This design was run with a modified .lib file in place of the original IHP SG13G2 PDK's. Gate delays, capacitances and power were changed (see the excerpt below), so these are not the results of the original IHP SG13G2. The PDK's .lef, .gds and wire RC files are unchanged.

[src/rtl/mem_slave_if.sv]
// Request/response bus between the master driver and the memory slave.
interface mem_slave_if #(
    parameter int WIDTH      = 16,
    parameter int ADDR_WIDTH = 4
);
    logic                  wr_rd;
    logic                  valid;
    logic [ADDR_WIDTH-1:0] addr;
    logic [WIDTH-1:0]      wdata;
    logic                  ready;
    logic [WIDTH-1:0]      rdata;

    modport master (
        output wr_rd, valid, addr, wdata,
        input  ready, rdata
    );

    modport slave (
        input  wr_rd, valid, addr, wdata,
        output ready, rdata
    );
endinterface

[src/rtl/mem_slave.sv]
// Single-port memory slave: zero-wait-state writes, reads stalled via ready
// for RD_LATENCY cycles to model array access time.
module mem_slave #(
    parameter int WIDTH      = 16,
    parameter int ADDR_WIDTH = 4,
    parameter int RD_LATENCY = 2
) (
    input  logic        clk,
    input  logic        rst,
    mem_slave_if.slave  bus
);
    localparam int         DEPTH  = 2 ** ADDR_WIDTH;
    localparam logic [3:0] CNT_LD = 4'(RD_LATENCY - 1);

    if (RD_LATENCY < 1 || RD_LATENCY > 15) begin : g_bad_latency
        $fatal(1, "mem_slave: RD_LATENCY must be in 1..15");
    end

    typedef enum logic [1:0] {
        RESET_WAIT,
        IDLE,
        RD_WAIT
    } state_t;

    state_t                r_state;
    state_t                w_next;
    logic                  r_ready;
    logic                  w_ready_nxt;
    logic                  w_rd_done;
    logic [WIDTH-1:0]      r_rdata;
    logic [3:0]            r_cnt;
    logic [ADDR_WIDTH-1:0] r_addr;
    logic [WIDTH-1:0]      r_mem [DEPTH];

    logic w_accept;
    logic w_wr_acc;
    logic w_rd_acc;

    assign w_accept = bus.valid && r_ready && (r_state == IDLE);
    assign w_wr_acc = w_accept && bus.wr_rd;
    assign w_rd_acc = w_accept && !bus.wr_rd;

    assign bus.ready = r_ready;
    assign bus.rdata = r_rdata;

    // State register
    always_ff @(posedge clk or posedge rst) begin
        if (rst) begin
            r_state <= RESET_WAIT;
        end else begin
            r_state <= w_next;
        end
    end

    // Next-state decode, registered-ready next value, read completion strobe
    always_comb begin
        w_next      = r_state;
        w_ready_nxt = r_ready;
        w_rd_done   = 1'b0;
        case (r_state)
            RESET_WAIT: begin
                w_next      = IDLE;
                w_ready_nxt = 1'b1;
            end
            IDLE: begin
                w_ready_nxt = 1'b1;
                if (w_rd_acc) begin
                    w_next      = RD_WAIT;
                    w_ready_nxt = 1'b0;
                end
            end
            RD_WAIT: begin
                w_ready_nxt = 1'b0;
                if (r_cnt == 4'd0) begin
                    w_next      = IDLE;
                    w_ready_nxt = 1'b1;
                    w_rd_done   = 1'b1;
                end
            end
            default: begin
                w_next      = RESET_WAIT;
                w_ready_nxt = 1'b0;
            end
        endcase
    end

    // Registered ready output
    always_ff @(posedge clk or posedge rst) begin
        if (rst) begin
            r_ready <= 1'b0;
        end else begin
            r_ready <= w_ready_nxt;
        end
    end

    // Latency counter and latched read address
    always_ff @(posedge clk or posedge rst) begin
        if (rst) begin
            r_cnt  <= '0;
            r_addr <= '0;
        end else if (w_rd_acc) begin
            r_cnt  <= CNT_LD;
            r_addr <= bus.addr;
        end else if (r_state == RD_WAIT && r_cnt != 4'd0) begin
            r_cnt <= r_cnt - 4'd1;
        end
    end

    // Storage array: cleared on reset, written on accepted writes
    always_ff @(posedge clk or posedge rst) begin
        if (rst) begin
            for (int unsigned i = 0; i < DEPTH; i++) begin
                r_mem[i] <= '0;
            end
        end else if (w_wr_acc) begin
            r_mem[bus.addr] <= bus.wdata;
        end
    end

    // Read data register: only updated at read completion
    always_ff @(posedge clk or posedge rst) begin
        if (rst) begin
            r_rdata <= '0;
        end else if (w_rd_done) begin
            r_rdata <= r_mem[r_addr];
        end
    end
endmodule

[src/flat_wrapper.sv]
// flat-port wrapper written by rule: the top's interface ports become plain ports
module mem_slave_flat 
#(
    parameter int WIDTH      = 16,
    parameter int ADDR_WIDTH = 4,
    parameter int RD_LATENCY = 2
)
  (clk, rst, bus_wr_rd, bus_valid, bus_addr, bus_wdata, bus_ready, bus_rdata);
  mem_slave_if #(.WIDTH(WIDTH), .ADDR_WIDTH(ADDR_WIDTH)) bus_i ();
  input  logic clk;
  input  logic rst;
  input wire logic [$bits(bus_i.wr_rd)-1:0] bus_wr_rd;
  input wire logic [$bits(bus_i.valid)-1:0] bus_valid;
  input wire logic [$bits(bus_i.addr)-1:0] bus_addr;
  input wire logic [$bits(bus_i.wdata)-1:0] bus_wdata;
  output wire logic [$bits(bus_i.ready)-1:0] bus_ready;
  output wire logic [$bits(bus_i.rdata)-1:0] bus_rdata;
  assign bus_i.wr_rd = bus_wr_rd;
  assign bus_i.valid = bus_valid;
  assign bus_i.addr = bus_addr;
  assign bus_i.wdata = bus_wdata;
  assign bus_ready = bus_i.ready;
  assign bus_rdata = bus_i.rdata;
  mem_slave #(.WIDTH(WIDTH), .ADDR_WIDTH(ADDR_WIDTH), .RD_LATENCY(RD_LATENCY)) u_core (.clk(clk), .rst(rst), .bus(bus_i));
endmodule
[config.mk]
export PLATFORM = ihp-sg13g2
export DESIGN_NAME = mem_slave_flat
export DESIGN_NICKNAME = d
export VERILOG_FILES = /design/src/rtl/mem_slave_if.sv /design/src/rtl/mem_slave.sv /design/src/flat_wrapper.sv
export SDC_FILE = /design/constraint.sdc
export NUM_CORES = 1
export LEC_CHECK = 0
export BUFFER_PORTS_ARGS = -buffer_cell sg13g2_buf_2
export CAP_MARGIN = 20
export CORE_MARGIN = 25
export CORE_UTILIZATION = 30
export CTS_BUF_LIST = sg13g2_buf_8
export CTS_CLUSTER_DIAMETER = 30
export CTS_CLUSTER_SIZE = 8
export DETAILED_ROUTE_END_ITERATION = 7
export GPL_ROUTABILITY_DRIVEN = 0
export LIB_FILES = /design/modified/sg13g2_stdcell_typ_1p20V_25C.lib
export SETUP_SLACK_MARGIN = 0.3
export SYNTH_ARGS = -nofsm -noshare
export SYNTH_HDL_FRONTEND = slang
export SYNTH_SLANG_ARGS = --single-unit
[constraint.sdc]
create_clock -name clk -period 22.9 [get_ports clk]
set_input_delay 4.58 -clock clk [delete_from_list [all_inputs] [get_ports clk]]
set_output_delay 4.58 -clock clk [all_outputs]
set_load 0.1 [all_outputs]
[ihp-sg13g2_excerpts/config.mk]
# Excerpt of ihp-sg13g2/config.mk
# The design's config.mk overrides what is set with ?=.
export DONT_USE_CELLS += \
sg13g2_lgcp_1 \
sg13g2_sighold \
sg13g2_slgcp_1 \
sg13g2_dfrbp_2
export CORE_MARGIN ?= 17.5
export PLACE_DENSITY ?= 0.65
export MIN_ROUTING_LAYER    ?= Metal2
export MAX_ROUTING_LAYER    ?= Metal5
[ihp-sg13g2_excerpts/tech.lef]
# Excerpt of ihp-sg13g2/lef/sg13g2_tech.lef
LAYER Metal2
  TYPE ROUTING ;
  DIRECTION VERTICAL ;
  PITCH 0.48 ;
  WIDTH 0.20 ;
END Metal2
LAYER Metal3
  TYPE ROUTING ;
  DIRECTION HORIZONTAL ;
  PITCH 0.42 ;
  WIDTH 0.20 ;
END Metal3
LAYER Metal4
  TYPE ROUTING ;
  DIRECTION VERTICAL ;
  PITCH 0.48 ;
  WIDTH 0.20 ;
END Metal4
LAYER Metal5
  TYPE ROUTING ;
  DIRECTION HORIZONTAL ;
  PITCH 0.42 ;
  WIDTH 0.20 ;
END Metal5
# Excerpt of ihp-sg13g2/lef/sg13g2_stdcell.lef
SITE CoreSite
  CLASS CORE ;
  SIZE 0.48 BY 3.78 ;
END CoreSite
[ihp-sg13g2_excerpts/setRC.tcl]
# Excerpt of ihp-sg13g2/setRC.tcl
# kohm/um and pF/um, for estimates until the routed wires are extracted.
set_layer_rc -layer Metal2 -resistance 2.53519E-03 -capacitance 1.69121E-04
set_layer_rc -layer Metal3 -resistance 1.54329E-03 -capacitance 1.82832E-04
set_layer_rc -layer Metal4 -resistance 6.31424E-04 -capacitance 1.66454E-04
set_layer_rc -layer Metal5 -resistance 6.84051E-04 -capacitance 8.57431E-05
set_wire_rc -signal -resistance 2.07259E-03 -capacitance 1.73072E-04
set_wire_rc -clock -resistance 2.48603E-03 -capacitance 1.44812E-04
[ihp-sg13g2_excerpts/modified/cells.lib]
/* Modified .lib (not the original IHP SG13G2 values) */
/* Excerpt of the modified library that the flow read. It holds, for a selection of cell families,
   the type with the most total area after synthesis of run 1. It also covers part of the worst
   setup path after synthesis of run 1. Some of that path's arcs have their delay table, with only
   the index points near the path's slews and loads. Of an arc's conditions, only those that set its
   delay on the path are kept. The other tables are samples, cut to their first index points.
   Everything else is left out. */
/* /design/modified/sg13g2_stdcell_typ_1p20V_25C.lib (modified) */
library (sg13g2_stdcell_typ_1p20V_25C) {
  delay_model : table_lookup;
  capacitive_load_unit (1,pf);
  leakage_power_unit : "1pW";
  time_unit : "1ns";
  voltage_unit : "1V";
  input_threshold_pct_fall : 50;
  input_threshold_pct_rise : 50;
  nom_voltage : 1.2;
  output_threshold_pct_fall : 50;
  output_threshold_pct_rise : 50;
  slew_lower_threshold_pct_fall : 20;
  slew_lower_threshold_pct_rise : 20;
  slew_upper_threshold_pct_fall : 80;
  slew_upper_threshold_pct_rise : 80;
  power_lut_template (POWER_7x7ds1) {
    variable_1 : input_transition_time;
    variable_2 : total_output_net_capacitance;
  }
  lu_table_template (TIMING_DELAY_7x7ds1) {
    variable_1 : input_net_transition;
    variable_2 : total_output_net_capacitance;
  }
  power_lut_template (passive_POWER_7x1ds1) {
    variable_1 : input_transition_time;
  }
  cell (sg13g2_a22oi_1) {
    area : 10.8486;
    cell_leakage_power : 116.647;
    pin (Y) {
      direction : "output";
      function : "!((A1*A2)+(B1*B2))";
      max_capacitance : 0.3;
      timing () {
        related_pin : "A1";
        timing_sense : negative_unate;
        timing_type : combinational;
        cell_rise (TIMING_DELAY_7x7ds1) {
          index_1 ("0.0186, 0.0966");
          index_2 ("0.001, 0.0234, 0.039");
          values ( \
            "0.0627273, 0.215238, 0.31986", \
            "0.0951525, 0.253873, 0.358927" \
          );
        }
      }
    }
    pin (A1) {
      direction : "input";
      capacitance : 0.00347604;
    }
    pin (A2) {
      direction : "input";
      capacitance : 0.00346717;
    }
    pin (B1) {
      direction : "input";
      capacitance : 0.00340241;
    }
    pin (B2) {
      direction : "input";
      capacitance : 0.00337724;
    }
  }
  cell (sg13g2_and2_1) {
    area : 9.072;
    pin (X) {
      direction : "output";
      function : "(A*B)";
      max_capacitance : 0.3;
      timing () {
        related_pin : "A";
        timing_sense : positive_unate;
        timing_type : combinational;
        cell_rise (TIMING_DELAY_7x7ds1) {
          index_1 ("0.0186, 0.0966, 0.174");
          index_2 ("0.001, 0.0234");
          values ( \
            "0.0822089, 0.167502", \
            "0.122124, 0.208624", \
            "0.148318, 0.235842" \
          );
        }
      }
    }
    pin (A) {
      direction : "input";
      capacitance : 0.00236458;
    }
    pin (B) {
      direction : "input";
      capacitance : 0.00235859;
    }
  }
  cell (sg13g2_and4_1) {
    area : 14.5152;
    cell_leakage_power : 156.466;
    pin (X) {
      direction : "output";
      function : "(A*B*C*D)";
      max_capacitance : 0.3;
    }
    pin (A) {
      direction : "input";
      capacitance : 0.00220389;
    }
    pin (B) {
      direction : "input";
      capacitance : 0.00232108;
    }
    pin (C) {
      direction : "input";
      capacitance : 0.00231681;
    }
    pin (D) {
      direction : "input";
      capacitance : 0.00232421;
    }
  }
  cell (sg13g2_buf_1) {
    area : 7.2576;
    cell_leakage_power : 124.658;
    pin (X) {
      direction : "output";
      function : "A";
      max_capacitance : 0.3;
      internal_power () {
        related_pin : "A";
        rise_power (POWER_7x7ds1) {
          index_1 ("0.0186, 0.0966, 0.174");
          index_2 ("0.001, 0.0234");
          values ( \
            "0.00948594, 0.0101665", \
            "0.00903546, 0.00959332", \
            "0.00909853, 0.00950777" \
          );
        }
      }
    }
    pin (A) {
      direction : "input";
      capacitance : 0.00230866;
    }
  }
  cell (sg13g2_buf_16) {
    area : 45.36;
    pin (X) {
      direction : "output";
      function : "A";
      max_capacitance : 4.8;
      timing () {
        related_pin : "A";
        timing_sense : positive_unate;
        timing_type : combinational;
        cell_rise (TIMING_DELAY_7x7ds1) {
          index_1 ("0.0186, 0.0966");
          index_2 ("0.001, 0.3744");
          values ( \
            "0.0598875, 0.139038", \
            "0.100163, 0.18059" \
          );
        }
      }
    }
    pin (A) {
      direction : "input";
      capacitance : 0.0173909;
    }
  }
  cell (sg13g2_dfrbpq_1) {
    area : 48.9888;
    cell_leakage_power : 484.99;
    pin (Q) {
      direction : "output";
      function : "IQ";
      max_capacitance : 0.3;
      timing () {
        related_pin : "CLK";
        timing_sense : non_unate;
        timing_type : rising_edge;
        cell_rise (TIMING_DELAY_7x7ds1) {
          index_1 ("0.0186, 0.0966");
          index_2 ("0.001, 0.0234");
          values ( \
            "0.314187, 0.445328", \
            "0.389705, 0.522001" \
          );
        }
      }
    }
    pin (CLK) {
      direction : "input";
      capacitance : 0.00368367;
      internal_power () {
        rise_power (passive_POWER_7x1ds1) {
          index_1 ("0.0186, 0.0966, 0.174");
          values ( \
            "0.0156865, 0.0151379, 0.0151754" \
          );
        }
      }
    }
    pin (D) {
      direction : "input";
      capacitance : 0.00188809;
    }
    pin (RESET_B) {
      direction : "input";
      capacitance : 0.00676526;
    }
    ff (IQ,IQN) {
      clear : "RESET_B'";
      clocked_on : "CLK";
      next_state : "D";
    }
  }
  cell (sg13g2_inv_1) {
    area : 5.4432;
    cell_leakage_power : 66.7834;
    pin (Y) {
      direction : "output";
      function : "!(A)";
      max_capacitance : 0.3;
      timing () {
        related_pin : "A";
        timing_sense : negative_unate;
        timing_type : combinational;
        cell_rise (TIMING_DELAY_7x7ds1) {
          index_1 ("0.0186, 0.0966");
          index_2 ("0.001, 0.0234");
          values ( \
            "0.0353713, 0.146023", \
            "0.0685134, 0.219092" \
          );
        }
      }
    }
    pin (A) {
      direction : "input";
      capacitance : 0.00375636;
    }
  }
  cell (sg13g2_mux2_1) {
    area : 18.144;
    cell_leakage_power : 448.337;
    pin (X) {
      direction : "output";
      function : "(!S*A0)+(S*A1)";
      max_capacitance : 0.3;
      timing () {
        related_pin : "S";
        timing_sense : negative_unate;
        timing_type : combinational;
        when : "(A0 * !A1)";
        cell_fall (TIMING_DELAY_7x7ds1) {
          index_1 ("0.0186, 0.0966");
          index_2 ("0.001, 0.0234");
          values ( \
            "0.189892, 0.280417", \
            "0.235629, 0.326056" \
          );
        }
      }
      internal_power () {
        related_pin : "S";
        rise_power (POWER_7x7ds1) {
          index_1 ("0.0186, 0.0966");
          index_2 ("0.001, 0.0234");
          values ( \
            "0.0130705, 0.0136186", \
            "0.012939, 0.0134593" \
          );
        }
      }
    }
    pin (A0) {
      direction : "input";
      capacitance : 0.00258591;
    }
    pin (A1) {
      direction : "input";
      capacitance : 0.00268269;
    }
    pin (S) {
      direction : "input";
      capacitance : 0.00469679;
    }
  }
  cell (sg13g2_nand2_1) {
    area : 7.2576;
    cell_leakage_power : 80.4331;
    pin (Y) {
      direction : "output";
      function : "!(A*B)";
      max_capacitance : 0.3;
    }
    pin (A) {
      direction : "input";
      capacitance : 0.00383829;
    }
    pin (B) {
      direction : "input";
      capacitance : 0.0039609;
    }
  }
  cell (sg13g2_nand4_1) {
    area : 10.8864;
    pin (Y) {
      direction : "output";
      function : "!(A*B*C*D)";
      max_capacitance : 0.3;
      timing () {
        related_pin : "C";
        timing_sense : negative_unate;
        timing_type : combinational;
        cell_fall (TIMING_DELAY_7x7ds1) {
          index_1 ("0.0186, 0.0966, 0.174");
          index_2 ("0.001, 0.0234, 0.039");
          values ( \
            "0.0902763, 0.29311, 0.432768", \
            "0.119518, 0.327296, 0.46743", \
            "0.13995, 0.357014, 0.497938" \
          );
        }
      }
    }
    pin (A) {
      direction : "input";
      capacitance : 0.00381847;
    }
    pin (B) {
      direction : "input";
      capacitance : 0.00400375;
    }
    pin (C) {
      direction : "input";
      capacitance : 0.00402866;
    }
    pin (D) {
      direction : "input";
      capacitance : 0.00398912;
    }
  }
  cell (sg13g2_nor3_1) {
    area : 9.072;
    pin (Y) {
      direction : "output";
      function : "!(A+B+C)";
      max_capacitance : 0.3;
      timing () {
        related_pin : "B";
        timing_sense : negative_unate;
        timing_type : combinational;
        cell_rise (TIMING_DELAY_7x7ds1) {
          index_1 ("0.0966, 0.174, 0.3294");
          index_2 ("0.001, 0.0234");
          values ( \
            "0.151478, 0.469264", \
            "0.176504, 0.510459", \
            "0.209502, 0.589105" \
          );
        }
      }
    }
    pin (A) {
      direction : "input";
      capacitance : 0.00292065;
    }
    pin (B) {
      direction : "input";
      capacitance : 0.00293159;
    }
    pin (C) {
      direction : "input";
      capacitance : 0.0028118;
    }
  }
  cell (sg13g2_nor4_2) {
    area : 21.7728;
    cell_leakage_power : 303.293;
    pin (Y) {
      direction : "output";
      function : "!(A+B+C+D)";
      max_capacitance : 0.6;
    }
    pin (A) {
      direction : "input";
      capacitance : 0.00558611;
    }
    pin (B) {
      direction : "input";
      capacitance : 0.00554565;
    }
    pin (C) {
      direction : "input";
      capacitance : 0.0055019;
    }
    pin (D) {
      direction : "input";
      capacitance : 0.00536795;
    }
  }
  cell (sg13g2_o21ai_1) {
    area : 9.072;
    cell_leakage_power : 226.686;
    pin (Y) {
      direction : "output";
      function : "!((A1+A2)*B1)";
      max_capacitance : 0.3;
      timing () {
        related_pin : "A1";
        timing_sense : negative_unate;
        timing_type : combinational;
        cell_rise (TIMING_DELAY_7x7ds1) {
          index_1 ("0.0186, 0.0966");
          index_2 ("0.001, 0.0234, 0.039");
          values ( \
            "0.0768677, 0.257171, 0.380632", \
            "0.109651, 0.294437, 0.418223" \
          );
        }
      }
    }
    pin (A1) {
      direction : "input";
      capacitance : 0.00407958;
    }
    pin (A2) {
      direction : "input";
      capacitance : 0.00404213;
    }
    pin (B1) {
      direction : "input";
      capacitance : 0.00388365;
    }
  }
  cell (sg13g2_or4_1) {
    area : 14.5152;
    cell_leakage_power : 227.119;
    pin (X) {
      direction : "output";
      function : "(A+B+C+D)";
      max_capacitance : 0.3;
      timing () {
        related_pin : "A";
        timing_sense : positive_unate;
        timing_type : combinational;
        cell_rise (TIMING_DELAY_7x7ds1) {
          index_1 ("0.0186, 0.0966, 0.174");
          index_2 ("0.001, 0.0234");
          values ( \
            "0.093219, 0.189324", \
            "0.152669, 0.248563", \
            "0.193751, 0.291348" \
          );
        }
      }
    }
    pin (A) {
      direction : "input";
      capacitance : 0.00258785;
    }
    pin (B) {
      direction : "input";
      capacitance : 0.00249715;
    }
    pin (C) {
      direction : "input";
      capacitance : 0.00246439;
    }
    pin (D) {
      direction : "input";
      capacitance : 0.00238229;
    }
  }
  cell (sg13g2_xnor2_1) {
    area : 14.5152;
    cell_leakage_power : 288.255;
    pin (Y) {
      direction : "output";
      function : "!(A^B)";
      max_capacitance : 0.3;
      timing () {
        related_pin : "A";
        timing_sense : non_unate;
        timing_type : combinational;
        cell_rise (TIMING_DELAY_7x7ds1) {
          index_1 ("0.0186, 0.0966");
          index_2 ("0.001, 0.0234, 0.039");
          values ( \
            "0.108248, 0.370966, 0.549931", \
            "0.163056, 0.43498, 0.614669" \
          );
        }
      }
    }
    pin (A) {
      direction : "input";
      capacitance : 0.00584666;
    }
    pin (B) {
      direction : "input";
      capacitance : 0.00529184;
    }
  }
}
(results with the modified .lib)
After elaboration in Yosys (flattened, before gate mapping):

Index checks and enable logic that the tools add are counted.

* register bits after elaboration: 283
* input port bits: 24
* output and inout port bits: 17
* word-level logic and storage cells: 58

* add/subtract/negate cells: 1
* $lt $le $gt $ge: 3
* equal/unequal tests: 4
* multiplexer cells: 15
* bitwise operators: 2
* reductions and logical operators: 12

Operators with widths (number)
* bitwise mux 256 bit: 1
* binary-select mux 16 bit (select 4 bit): 1
* demux 16 bit (select 4 bit): 1
* 2-to-1 mux 16 bit: 3
* greater-or-equal comparator 5 bit, second input constant: 2
* NOT 4 -> 5 bit: 2
* 2-to-1 mux 4 bit: 2
* logical AND 1 bit: 6
* case mux 2 bit (3 select lines): 1
* < comparator 5 x 1 -> 1 bit, second input constant: 1
* logical NOT 4 bit: 1
* 2-to-1 mux 2 bit: 2
* != test 2 x 1 -> 1 bit, second input constant: 2
* nonzero test 4 bit: 1
* subtractor 4 x 1 -> 4 bit, second input constant: 1
* 2-to-1 mux 1 bit: 3
* case mux 1 bit (3 select lines): 1
* == test 2 x 1 -> 1 bit, second input constant: 1
* == test 2 bit, second input constant: 1
* logical NOT 2 bit: 1
* AND reduction 2 bit: 1
* nonzero test 2 bit: 1
* logical NOT 1 bit: 1

Depth between registers and ports, before layout:

Gate-level depths: netlist of run 1.

* word-level depth: 6
* depth in mapped cells: 8
* depth with buffers taken out: 4

Worst setup path after synthesis of run 1:

OpenSTA, ideal clock, no wires.

* path kind: input -> register
* start point: in bus_valid
* end point: reg u_core.r_mem[100] (netlist name)
* library setup time: 0.256 ns
* arrival: 5.758 ns
* data required time: 22.644 ns
* slack: 16.886 ns
* cell stages on the path: 7
* buffers on the path: 3
* cell sequence: and2_1 -> buf_1 -> nand4_1 -> nor3_1 -> buf_4 -> buf_16 -> mux2_1

* word-level cells in the longest chain between the ends: 3

Ends and longest elaborated chain
* start: declaration: line flat_wrapper.sv:13 `input wire logic [$bits(bus_i.valid)-1:0] bus_valid;`
* logical AND 1 bit (2 in a row): line mem_slave.sv:39 `assign w_accept = bus.valid && r_ready && (r_state == IDLE);`
* logical AND 1 bit: line mem_slave.sv:40 `assign w_wr_acc = w_accept && bus.wr_rd;`
* end signal: indexed assignment: line mem_slave.sv:116 `r_mem[bus.addr] <= bus.wdata;`
* end: declaration: line mem_slave.sv:33 `logic [WIDTH-1:0] r_mem [DEPTH];`

Every way passes these cells.
A chain may end at the register's enable or synchronous reset.

Cells and area after synthesis of run 1, for the excerpt's cell types:

Instances and area
* dfrbpq_1: number 283, total area 13863.8 um^2
* mux2_1: number 258, total area 4681.2 um^2
* buf_1: number 55, total area 399.2 um^2
* a22oi_1: number 24, total area 260.4 um^2
* buf_16: number 4, total area 181.4 um^2
* nand2_1: number 21, total area 152.4 um^2
* nand4_1: number 6, total area 65.3 um^2
* nor4_2: number 3, total area 65.3 um^2
* nor3_1: number 7, total area 63.5 um^2
* o21ai_1: number 7, total area 63.5 um^2
* inv_1: number 7, total area 38.1 um^2
* and4_1: number 2, total area 29.0 um^2
* or4_1: number 2, total area 29.0 um^2
* xnor2_1: number 2, total area 29.0 um^2
* and2_1: number 1, total area 9.1 um^2
* other types (16): number 159, total area 3601.6 um^2
* total: number 841, total area 23531.9 um^2

Cell delays on the worst setup path before layout of run 1:

OpenSTA, ideal clock, no wires.

* path kind: input -> register
* arrival at the input port: 4.5800 ns

Arc by arc
* and2_1: arc A -> X, transitions rise -> rise, input slew 0.0000 ns, load capacitance 0.0023 pF, arc delay 0.0778 ns
* buf_1: arc A -> X, transitions rise -> rise, input slew 0.0560 ns, load capacitance 0.0154 pF, arc delay 0.1157 ns
* nand4_1: arc C -> Y, transitions rise -> fall, input slew 0.0779 ns, load capacitance 0.0163 pF, arc delay 0.2537 ns
* nor3_1: arc B -> Y, transitions fall -> rise, input slew 0.2436 ns, load capacitance 0.0039 pF, arc delay 0.2377 ns
* buf_4: arc A -> X, transitions rise -> rise, input slew 0.1801 ns, load capacitance 0.0461 pF, arc delay 0.1953 ns
* buf_16: arc A -> X, transitions rise -> rise, input slew 0.0720 ns, load capacitance 0.0474 pF, arc delay 0.0974 ns
* mux2_1: arc S -> X, transitions rise -> fall, input slew 0.0300 ns, load capacitance 0.0019 pF, arc delay 0.2002 ns

* arrival: 5.7578 ns
* data required time: 22.6442 ns
* slack: 16.8864 ns

(results with the modified .lib)
==> results of run 1 <==
## how the worst max path moves through the flow
stage,from,end,slack (ps),cells after the start
2_1_floorplan,rst,u_core.bus.rdata[0]$_DFFE_PP0P_,5290,1
3_3_place_gp,rst,u_core.r_mem[24]$_DFFE_PP0P_,15640,9
3_5_place_dp,rst,u_core.r_mem[88]$_DFFE_PP0P_,15580,9
4_1_cts,rst,u_core.r_mem[88]$_DFFE_PP0P_,15970,9
5_1_grt,rst,u_core.r_mem[24]$_DFFE_PP0P_,15830,9
6_report,rst,u_core.r_mem[24]$_DFFE_PP0P_,16020,9
## placed cells by master (no fill, tap or decap), types with 16 or more instances in the layout
| master | Yosys | routed |
|---|---|---|
| dfrbpq_1 | 283 | 283 |
| mux2_1 | 258 | 258 |
| inv_1 | 7 | 21 |
| mux2_2 | 16 | 16 |
| buf_1 | 55 | 145 |
| mux4_1 | 64 | 64 |
| nand2_1 | 21 | 21 |
| buf_2 | 26 | 40 |
| a22oi_1 | 24 | 24 |
| buf_8 | 4 | 90 |
## Yosys cell counts, types with 2 or more instances
| library cell | count |
|---|---|
| buf_16 | 4 |
| o21ai_1 | 7 |
| a22oi_1 | 24 |
| nor4_2 | 3 |
| inv_1 | 7 |
| nor3_1 | 7 |
| or4_1 | 2 |
| nor2b_1 | 4 |
| nor3_2 | 2 |
| buf_8 | 4 |
| and4_1 | 2 |
| mux2_1 | 258 |
| nand2b_1 | 4 |
| dfrbpq_1 | 283 |
| nand2_1 | 21 |
| nand4_1 | 6 |
| and3_1 | 2 |
| nor4_1 | 3 |
| nand3_1 | 13 |
| mux4_1 | 64 |
| buf_2 | 26 |
| nor2_1 | 8 |
| xnor2_1 | 2 |
| buf_4 | 9 |
| mux2_2 | 16 |
| buf_1 | 55 |
## where the power goes
part / total, W / switching [W] / internal (W)
Clock: 0.000673 / 0.000183 / 0.000485
Combinational: 0.000440 / 0.000137 / 0.000304
Sequential: 0.00127 / 0.0000506 / 0.00122
## logic make-up (layout without fill, tap and decap cells)
group	after synthesis	after routing	synth area share, %
DFF	283	283	58.9
buffers and inverters	105	314	4.59
AOI/OAI and AO/OA	32	32	1.41
muxes	338	338	31.6
and+or+nand+nor	81	81	3.35
xor gates and xnor gates	2	2	0.123
## routing by layer
layer / share of wire, % / vias to the layer above / global-route usage, %
Metal4: 1.3 / 5 / 0
Metal5: 0.051 / - / 0
Metal2: 54 / 3587 / 13.0
Metal3: 44 / 86 / 8.34
Metal1: - / 3768 / -
## metrics by stage
step / hold WS (ps) / area (sq um) / total power [W] / instances / worst slack [ps]
after floorplan: 507 / 23500 / 0.00168 / 841 / 5290
after CTS: 558 / 26300 / 0.00238 / 1050 / 15970
after detailed placement: 543 / 23900 / 0.00172 / 928 / 15580
final: 557 / 26300 / 0.00238 / 1050 / 16020
after global placement: 532 / 23900 / 0.00171 / 928 / 15640
after global routing: 592 / 26300 / 0.00243 / 1050 / 15830
## layout make-up
class / count / area (sq um)
fill: 4696 / 50800
clock buffer: 90 / 2120
multi-input combinational: 453 / 8590
inverter: 7 / 38.1
sequential: 283 / 13900
clock inverter: 32 / 236
timing repair buffer: 185 / 1420
## registers in the layout, summed over array words and instances, names as in the netlist
name / count
u_core.r_addr: 4
u_core.bus.rdata: 16
u_core.r_cnt: 4
u_core.r_state: 2
u_core.r_mem: 256
u_core.bus.ready: 1
==> results.cfg, run 1 <==
[logic_synthesis]
netlist.area_leader.share_pct = 58.9
yosysSeqAreaShare_pct = 58.9
synth_top_area_cell = dfrbpq_1
synth_ff_type = dfrbpq_1
syn_area_per_cell_sq_um = 28.0
synth.area.top_cells = dfrbpq_1 59%, mux2_1 20%, mux4_1 10%
synth_seq_cells = 283
synth_warnings = 1
syn-instance-count = 841
synthesis.nets = 865
syn-cell-area_sq_um = 23500
yosysUniqueCellTypes = 31

[sta]
rsz0062_at_grt = no
finalCritPeriodShare_pct = 30.1
setup_viol = 0
finalClockSkew_ps = 12.7
maxSlewViolCount = 0
drv_fanout = 1
fmax_mhz = 145
hold_viol = 0
tns_ps = 0
maxSlewHeadroom_pct = 50.4
finalCriticalPeriod_ps = 6880
worst_pin_slew_ps = 1240

[status]
violations = fanout limit
outcome = finished with violations

[route]
wire_per_inst_um = 40.8
wl_metal4_um = 573
drtAntennaViolNets = 0
vias = 7446
wirelength_mm = 42.8
drc = 0
route.metal3.wl_mm = 19.0
via_per_inst = 7.09
wl_metal2_mm = 23.2
first_pass_iters = 4
dr.first_iter.drc_count = 334

[min_path]
hold_depth = 1
min_to = u_core.r_cnt[3]$_DFFE_PP0P_
min_from = u_core.r_cnt[3]$_DFFE_PP0P_
hp-class = register to register

[pwr]
peakVddDrop_uv = 1450
p_leak_nw = 5500
p_per_area_nw_per_um2 = 90.6

[placed_design]
dp_hpwl_mm = 31.0
io_buffers = 40

[floorplan]
start_util_pct = 30.5
design.die.area_sq_um = 109000
pin_count = 41
core-area_sq_um = 77100
rows = 73
taps = 0
die_y_um = 330
die_width_um = 330

[clocking]
cts_tree = done
clk_pin_slew_ps = 30
cts.sinks = 283
clockRootBuffer = buf_8
cts_setup_buffers = 0
clk_path_buf_depth = 3
clkLatencyLatePin_ps = 360
cts_htree_levels = 4
ctsResizeCount = 0
cts_buffers = 81
ctsHoldBuffers = 0

[finish]
antenna_cells = 0
area_growth_pct = 11.6
postLayoutCoreUtil_pct = 34.1
nNetsFinal = 1035
drive_above_1_share_pct = 16.2

[global_routing]
grt_start_max_net_pins = 17
grtUsageTotal_pct = 5.23
grt_pass1_wl_mm = 64.8
grt_remaining_overflow = 0
antenna_found_initial = 0
grt_pass1_vias = 8366

[setup_path]
timing.rr.start = u_core.r_addr[1]$_DFFE_PP0P_
rrSetupSlack_ps = 19470
cpLargestDelayFamily = buffers and inverters
cp_slowest_cell = inv_1
path_class = input port to asynchronous set/reset pin
arrival_ps = 6900
critical_path.max_fanout = 8
path_buf_inv = 9
cpPeakStageDelay_ps = 350
crit_path_cell_trace = buf_2 -> inv_1 -> buf_1 -> buf_1 -> buf_1 -> buf_1 -> buf_1 -> buf_1 -> buf_1
crit_required_ps = 22920
r2r_cells = 5
crit_path_start_kind = input port
reg2reg_to = u_core.bus.rdata[10]$_DFFE_PP0P_
worstSetupEndpointType = asynchronous set/reset pin
crit_path_frequent_cell = buf_1

[flow_run]
maxCapViolations = 0
Power figures use the tool's default switching activity.
==> run 2, diff against run 1 <==
- clock period: 22.9 -> 7.2 ns (I/O delays scaled with it)
(results with the modified .lib)
==> run 2 against run 1 <==
  * The flow still finishes with violations (fanout limit)
  * Total power grew to 3.3 times the previous value
  * Sequential cell count is the same
  * Clock skew rose by 2.5 ps
  * Utilization increased by 0.60 points
  * Combinational power increased to 3.2 times the previous value
  * Register-to-register slack worse by 16000 ps
  * Critical endpoint is now u_core.r_mem[253]$_DFFE_PP0P_
  * Global-route usage increased by 0.089 points
  * Sequential share of layout area shrank 0.91 points
  * Largest cell class unchanged
  * Critical path type is now input port to register
  * Clock-buffer cell count grew 20
==> results.cfg, run 2 (synthesis gave the netlist of run 1 again) <==
[status]
outcome = finished with violations
violations = fanout limit

[setup_path]
r2r_cells = 5
worstSetupEndpointType = register
critical_path.max_fanout = 8
crit_path_start_kind = input port
rrSetupSlack_ps = 3900
crit_path_cell_trace = buf_2 -> and2_1 -> nand4_1 -> nor4_2 -> buf_1 -> mux2_1
cp_slowest_cell = nor4_2
path_class = input port to register
crit_required_ps = 7320
reg2reg_to = u_core.bus.rdata[0]$_DFFE_PP0P_
timing.rr.start = u_core.r_addr[1]$_DFFE_PP0P_
cpPeakStageDelay_ps = 1210
arrival_ps = 3990

[sta]
maxSlewViolCount = 0
worst_pin_slew_ps = 1330
drv_fanout = 1
fmax_mhz = 259
rsz0062_at_grt = no
tns_ps = 0
setup_viol = 0
finalClockSkew_ps = 15.1
maxSlewHeadroom_pct = 47.1
finalCriticalPeriod_ps = 3870
finalCritPeriodShare_pct = 53.7
hold_viol = 0

[flow_run]
maxCapViolations = 0

[route]
dr.first_iter.drc_count = 336
drtAntennaViolNets = 0
via_per_inst = 7.05
drc = 0
highest_layer = Metal4
wl_metal4_um = 991
vias = 7540
wire_per_inst_um = 40.8
route.metal3.wl_mm = 19.4
first_pass_iters = 4
wl_metal2_mm = 23.2
wirelength_mm = 43.6

[clocking]
ctsResizeCount = 0
cts_tree = done
clk_pin_slew_ps = 40
clkLatencyLatePin_ps = 370
cts_htree_levels = 4
clk_path_buf_depth = 3
cts.sinks = 283
ctsHoldBuffers = 0
clockRootBuffer = buf_8
cts_buffers = 85
cts_setup_buffers = 0

[floorplan]
die_width_um = 330
die_y_um = 330
start_util_pct = 30.5
design.die.area_sq_um = 109000
pin_count = 41
rows = 73
taps = 0
core-area_sq_um = 77100

[finish]
postLayoutCoreUtil_pct = 34.7
fin_cells = 1069
fin_area_sq_um = 26700
final_common_cell = dfrbpq_1
area_growth_pct = 13.6
largest-register = u_core.r_mem
largest_register_ffs = 256
nNetsFinal = 1036
antenna_cells = 0
final_cell_mix = 283 x dfrbpq_1, 258 x mux2_1, 142 x buf_1
drive_above_1_share_pct = 17.9

[min_path]
hold_depth = 1
min_to = u_core.r_cnt[3]$_DFFE_PP0P_
hp-class = register to register
min_from = u_core.r_cnt[3]$_DFFE_PP0P_

[placed_design]
placedInstanceArea_sq_um = 23900
io_buffers = 40
dp_hpwl_mm = 31.3
placedCellCount = 925

[pwr]
p_per_area_nw_per_um2 = 296
peakVddDrop_uv = 3830
finalPower_w = 0.00792
p_leak_nw = 5480

[global_routing]
grt_start_max_net_pins = 17
grtUsageTotal_pct = 5.32
grt_pass1_wl_mm = 65.5
grt_remaining_overflow = 0
antenna_found_initial = 0
grt_pass1_vias = 8353
[run 2: layout make-up]
type,instances,area [sq um]
fill,4639,50400
inverter,7,43.5
sequential,283,13900
clock buffer,110,2590
multi-input combinational,453,8590
clock inverter,34,243
timing repair buffer,182,1390
[run 2: power by group]
group	total [W]	switching (W)	internal [W]
Clock	0.00250	0.000621	0.00187
Sequential	0.00403	0.000162	0.00387
Combinational	0.00139	0.000429	0.000966
Total	0.00792	0.00121	0.00671
[run 2: per-layer routing]
metal | vias up | GRT usage, %
Metal3 | 71 | 8.51
Metal4 | 0 | 0.0551
Metal5 | - | 0
Metal2 | 3668 | 13.2
Metal1 | 3801 | -
[run 2: worst max path at each step]
stage	start	end	slack (ps)	depth (start not counted)
after global placement	bus_valid	u_core.r_mem[245]$_DFFE_PP0P_	2970	6
after floorplan	rst	u_core.bus.rdata[0]$_DFFE_PP0P_	2100	1
after global routing	bus_valid	u_core.r_mem[254]$_DFFE_PP0P_	3160	6
after detailed placement	bus_valid	u_core.r_mem[255]$_DFFE_PP0P_	2930	6
final	bus_valid	u_core.r_mem[253]$_DFFE_PP0P_	3330	6
after CTS	bus_valid	u_core.r_mem[253]$_DFFE_PP0P_	3360	6
[run 2: per-stage QoR]
step / hold WS [ps] / setup slack (ps)
after CTS: 563 / 3360
after floorplan: 507 / 2100
after global placement: 536 / 2970
final: 553 / 3330
after global routing: 597 / 3160
after detailed placement: 539 / 2930
[run 2: critical path: cells and delay by family]
kind | cells | cell delay (ps)
simple gates | 3 | 1770
buf+inv | 2 | 480
mux | 1 | 300
==> run 3, diff against run 2 <==
- ABC_AREA: not set -> 1
- clock period: 7.2 -> 3.9 ns (I/O delays scaled with it)
(results with the modified .lib)
==> run 3 against run 2 <==
  * The flow still finishes with violations (fanout limit)
  * Register-to-register slack worse by 2700 ps
  * Highest routed layer is now Metal5
  * Largest power group unchanged
  * Die area rose by 6.6%
  * Utilization fell by 0.60 points
  * Total power is 93% higher
  * Final cell count rose by 72%
  * Largest cell class unchanged
==> results.cfg, run 3 <==
[sta]
drv_fanout = 1
finalCritPeriodShare_pct = 70.5
hold_viol = 0
maxSlewHeadroom_pct = 73.0
setup_viol = 0
worst_pin_slew_ps = 677
rsz0062_at_grt = no
fmax_mhz = 364
finalCriticalPeriod_ps = 2750
tns_ps = 0
fin_hold_ws_ps = 549
maxSlewViolCount = 0
finalClockSkew_ps = 13.8

[floorplan]
pin_count = 41
rows = 76
die_width_um = 341
taps = 0
start_util_pct = 30.5
die_y_um = 341
core-area_sq_um = 83300
design.die.area_sq_um = 116000

[clocking]
cts_tree = done
cts_setup_buffers = 0
clockRootBuffer = buf_8
cts_htree_levels = 4
ctsHoldBuffers = 0
cts.sinks = 283
clk_path_buf_depth = 3
cts_buffers = 97
clkLatencyLatePin_ps = 370
ctsResizeCount = 0
clk_pin_slew_ps = 30

[logic_synthesis]
synth_seq_cells = 283
synth_warnings = 1
synth_ff_type = dfrbpq_1
synth.area.top_cells = dfrbpq_1 55%, o21ai_1 12%, nand2_1 8.8%
syn-instance-count = 1548
synth_common_cells = 340 x o21ai_1, 307 x nand2_1, 283 x dfrbpq_1
yosysSeqAreaShare_pct = 54.6
yosysMostFrequentCell = o21ai_1
syn-cell-area_sq_um = 25400
yosysUniqueCellTypes = 22
syn_area_per_cell_sq_um = 16.4
synth_top_area_cell = dfrbpq_1
synthesis.nets = 1572
netlist.area_leader.share_pct = 54.6

[global_routing]
grtUsageTotal_pct = 6.07
antenna_found_initial = 0
grt_pass1_wl_mm = 83.1
grt_start_max_net_pins = 17
grt_remaining_overflow = 0
grt_pass1_vias = 11800

[route]
wire_per_inst_um = 29.5
first_pass_iters = 5
drc = 0
dr.first_iter.drc_count = 730
via_per_inst = 6.33
drtAntennaViolNets = 0
wirelength_mm = 54.3
vias = 11700

[status]
outcome = finished with violations
violations = fanout limit

[setup_path]
path_class = register to register
cp_slowest_cell = nand3_1
reg2reg_to = u_core.r_mem[56]$_DFFE_PP0P_
worstSetupEndpointType = register
rrSetupSlack_ps = 1150
crit_cells = 8
cpLargestDelayFamily = simple AND/OR/NAND/NOR gates
path_buf_inv = 3
crit_required_ps = 3950
crit_path_frequent_cell = buf_1
arrival_ps = 2800
r2r_cells = 8
endpoint = u_core.r_mem[56]$_DFFE_PP0P_
critical_path.max_fanout = 8
timing.rr.start = u_core.r_state[0]$_DFFE_PP0P_
cpPeakStageDelay_ps = 540
crit_path_start_kind = register
crit_path_cell_trace = inv_4 -> nor3_2 -> nand2_2 -> nor2_2 -> nand3_1 -> buf_1 -> buf_1 -> o21ai_1
crit_start = u_core.r_state[0]$_DFFE_PP0P_

[finish]
drive_above_1_share_pct = 12.5
nFillCells = 5396
postLayoutCoreUtil_pct = 34.1
largest-register = u_core.r_mem
area_growth_pct = 11.9
register_area_sq_um = 13900
final_common_cell = o21ai_1
final_cell_mix = 340 x o21ai_1, 307 x nand2_1, 283 x dfrbpq_1
nNetsFinal = 1810
antenna_cells = 0
multiInputGateArea_sq_um = 8880
largest_register_ffs = 256

[min_path]
hp-class = register to register

[pwr]
p_per_area_nw_per_um2 = 540
p_leak_nw = 5820
peakVddDrop_uv = 14300

[placed_design]
io_buffers = 40
dp_hpwl_mm = 40.5

[flow_run]
maxCapViolations = 0
[run 3: cell types whose count changed in the layout (fill, tap and decap cells not counted), moves of 64 or more]
cell,before,now
nand2b_1,4,91
mux2_1,258,0
nand3_1,13,104
buf_1,142,226
nand2_1,21,307
a21oi_1,1,133
inv_1,22,103
mux4_1,64,0
o21ai_1,7,340
[run 3: how the worst min path moves through the flow]
stage                             startpoint  slack [ps]  depth (start not counted)                             to
3_3_place_gp   u_core.r_mem[252]$_DFFE_PP0P_         530                          2  u_core.r_mem[252]$_DFFE_PP0P_
5_1_grt        u_core.r_mem[221]$_DFFE_PP0P_         570                          2  u_core.r_mem[221]$_DFFE_PP0P_
3_5_place_dp    u_core.r_mem[24]$_DFFE_PP0P_         530                          2   u_core.r_mem[24]$_DFFE_PP0P_
6_report       u_core.r_mem[121]$_DFFE_PP0P_         550                          2  u_core.r_mem[121]$_DFFE_PP0P_
2_1_floorplan  u_core.r_mem[162]$_DFFE_PP0P_         510                          2  u_core.r_mem[162]$_DFFE_PP0P_
4_1_cts         u_core.r_mem[24]$_DFFE_PP0P_         550                          2   u_core.r_mem[24]$_DFFE_PP0P_
[run 3: kinds of logic (layout without fill, tap and decap cells)]
family,Yosys count,after routing,share of synthesized area (%)
simple gates,558,558,17.9
compound gates,477,477,17.1
flops,283,283,54.6
buf+inv,230,523,10.3
[run 3: area by class of cell]
class,instances,share of cell area (%)
Timing Repair Buffer,277,7.43
Sequential cell,283,48.9
Inverter,92,1.89
Clock inverter,39,0.966
Multi-Input combinational cell,1035,31.3
Clock buffer,115,9.56
[run 3: worst min-delay path, stage by stage, from the launching register on]
cell,delay [ps]
dfrbpq_1,350
nand2_1,70
o21ai_1,50
[run 3: report_power, final]
part           internal, W  switching [W]
Clock              0.00362        0.00120
Sequential         0.00742       0.000394
Combinational     0.000961        0.00174
[run 3: stage by stage]
step | area (sq um) | worst slack [ps] | total power (W) | instances
2_1_floorplan | 25400 | 1030 | 0.00985 | 1548
3_3_place_gp | 25400 | 919 | 0.0104 | 1687
6_report | 28400 | 1150 | 0.0153 | 1841
5_1_grt | 28400 | 1030 | 0.0158 | 1841
3_5_place_dp | 25400 | 929 | 0.0105 | 1687
4_1_cts | 28400 | 1190 | 0.0153 | 1841
[run 3: per-layer routing]
metal / share of wire, % / GRT usage [%] / up-vias / wire length (um)
Metal5: 0.011 / 0 / - / 6
Metal4: 3.0 / 0.0945 / 4 / 1640
Metal3: 49 / 10.7 / 252 / 26400
Metal2: 48 / 13.8 / 5512 / 26200
Metal1: - / - / 5884 / -
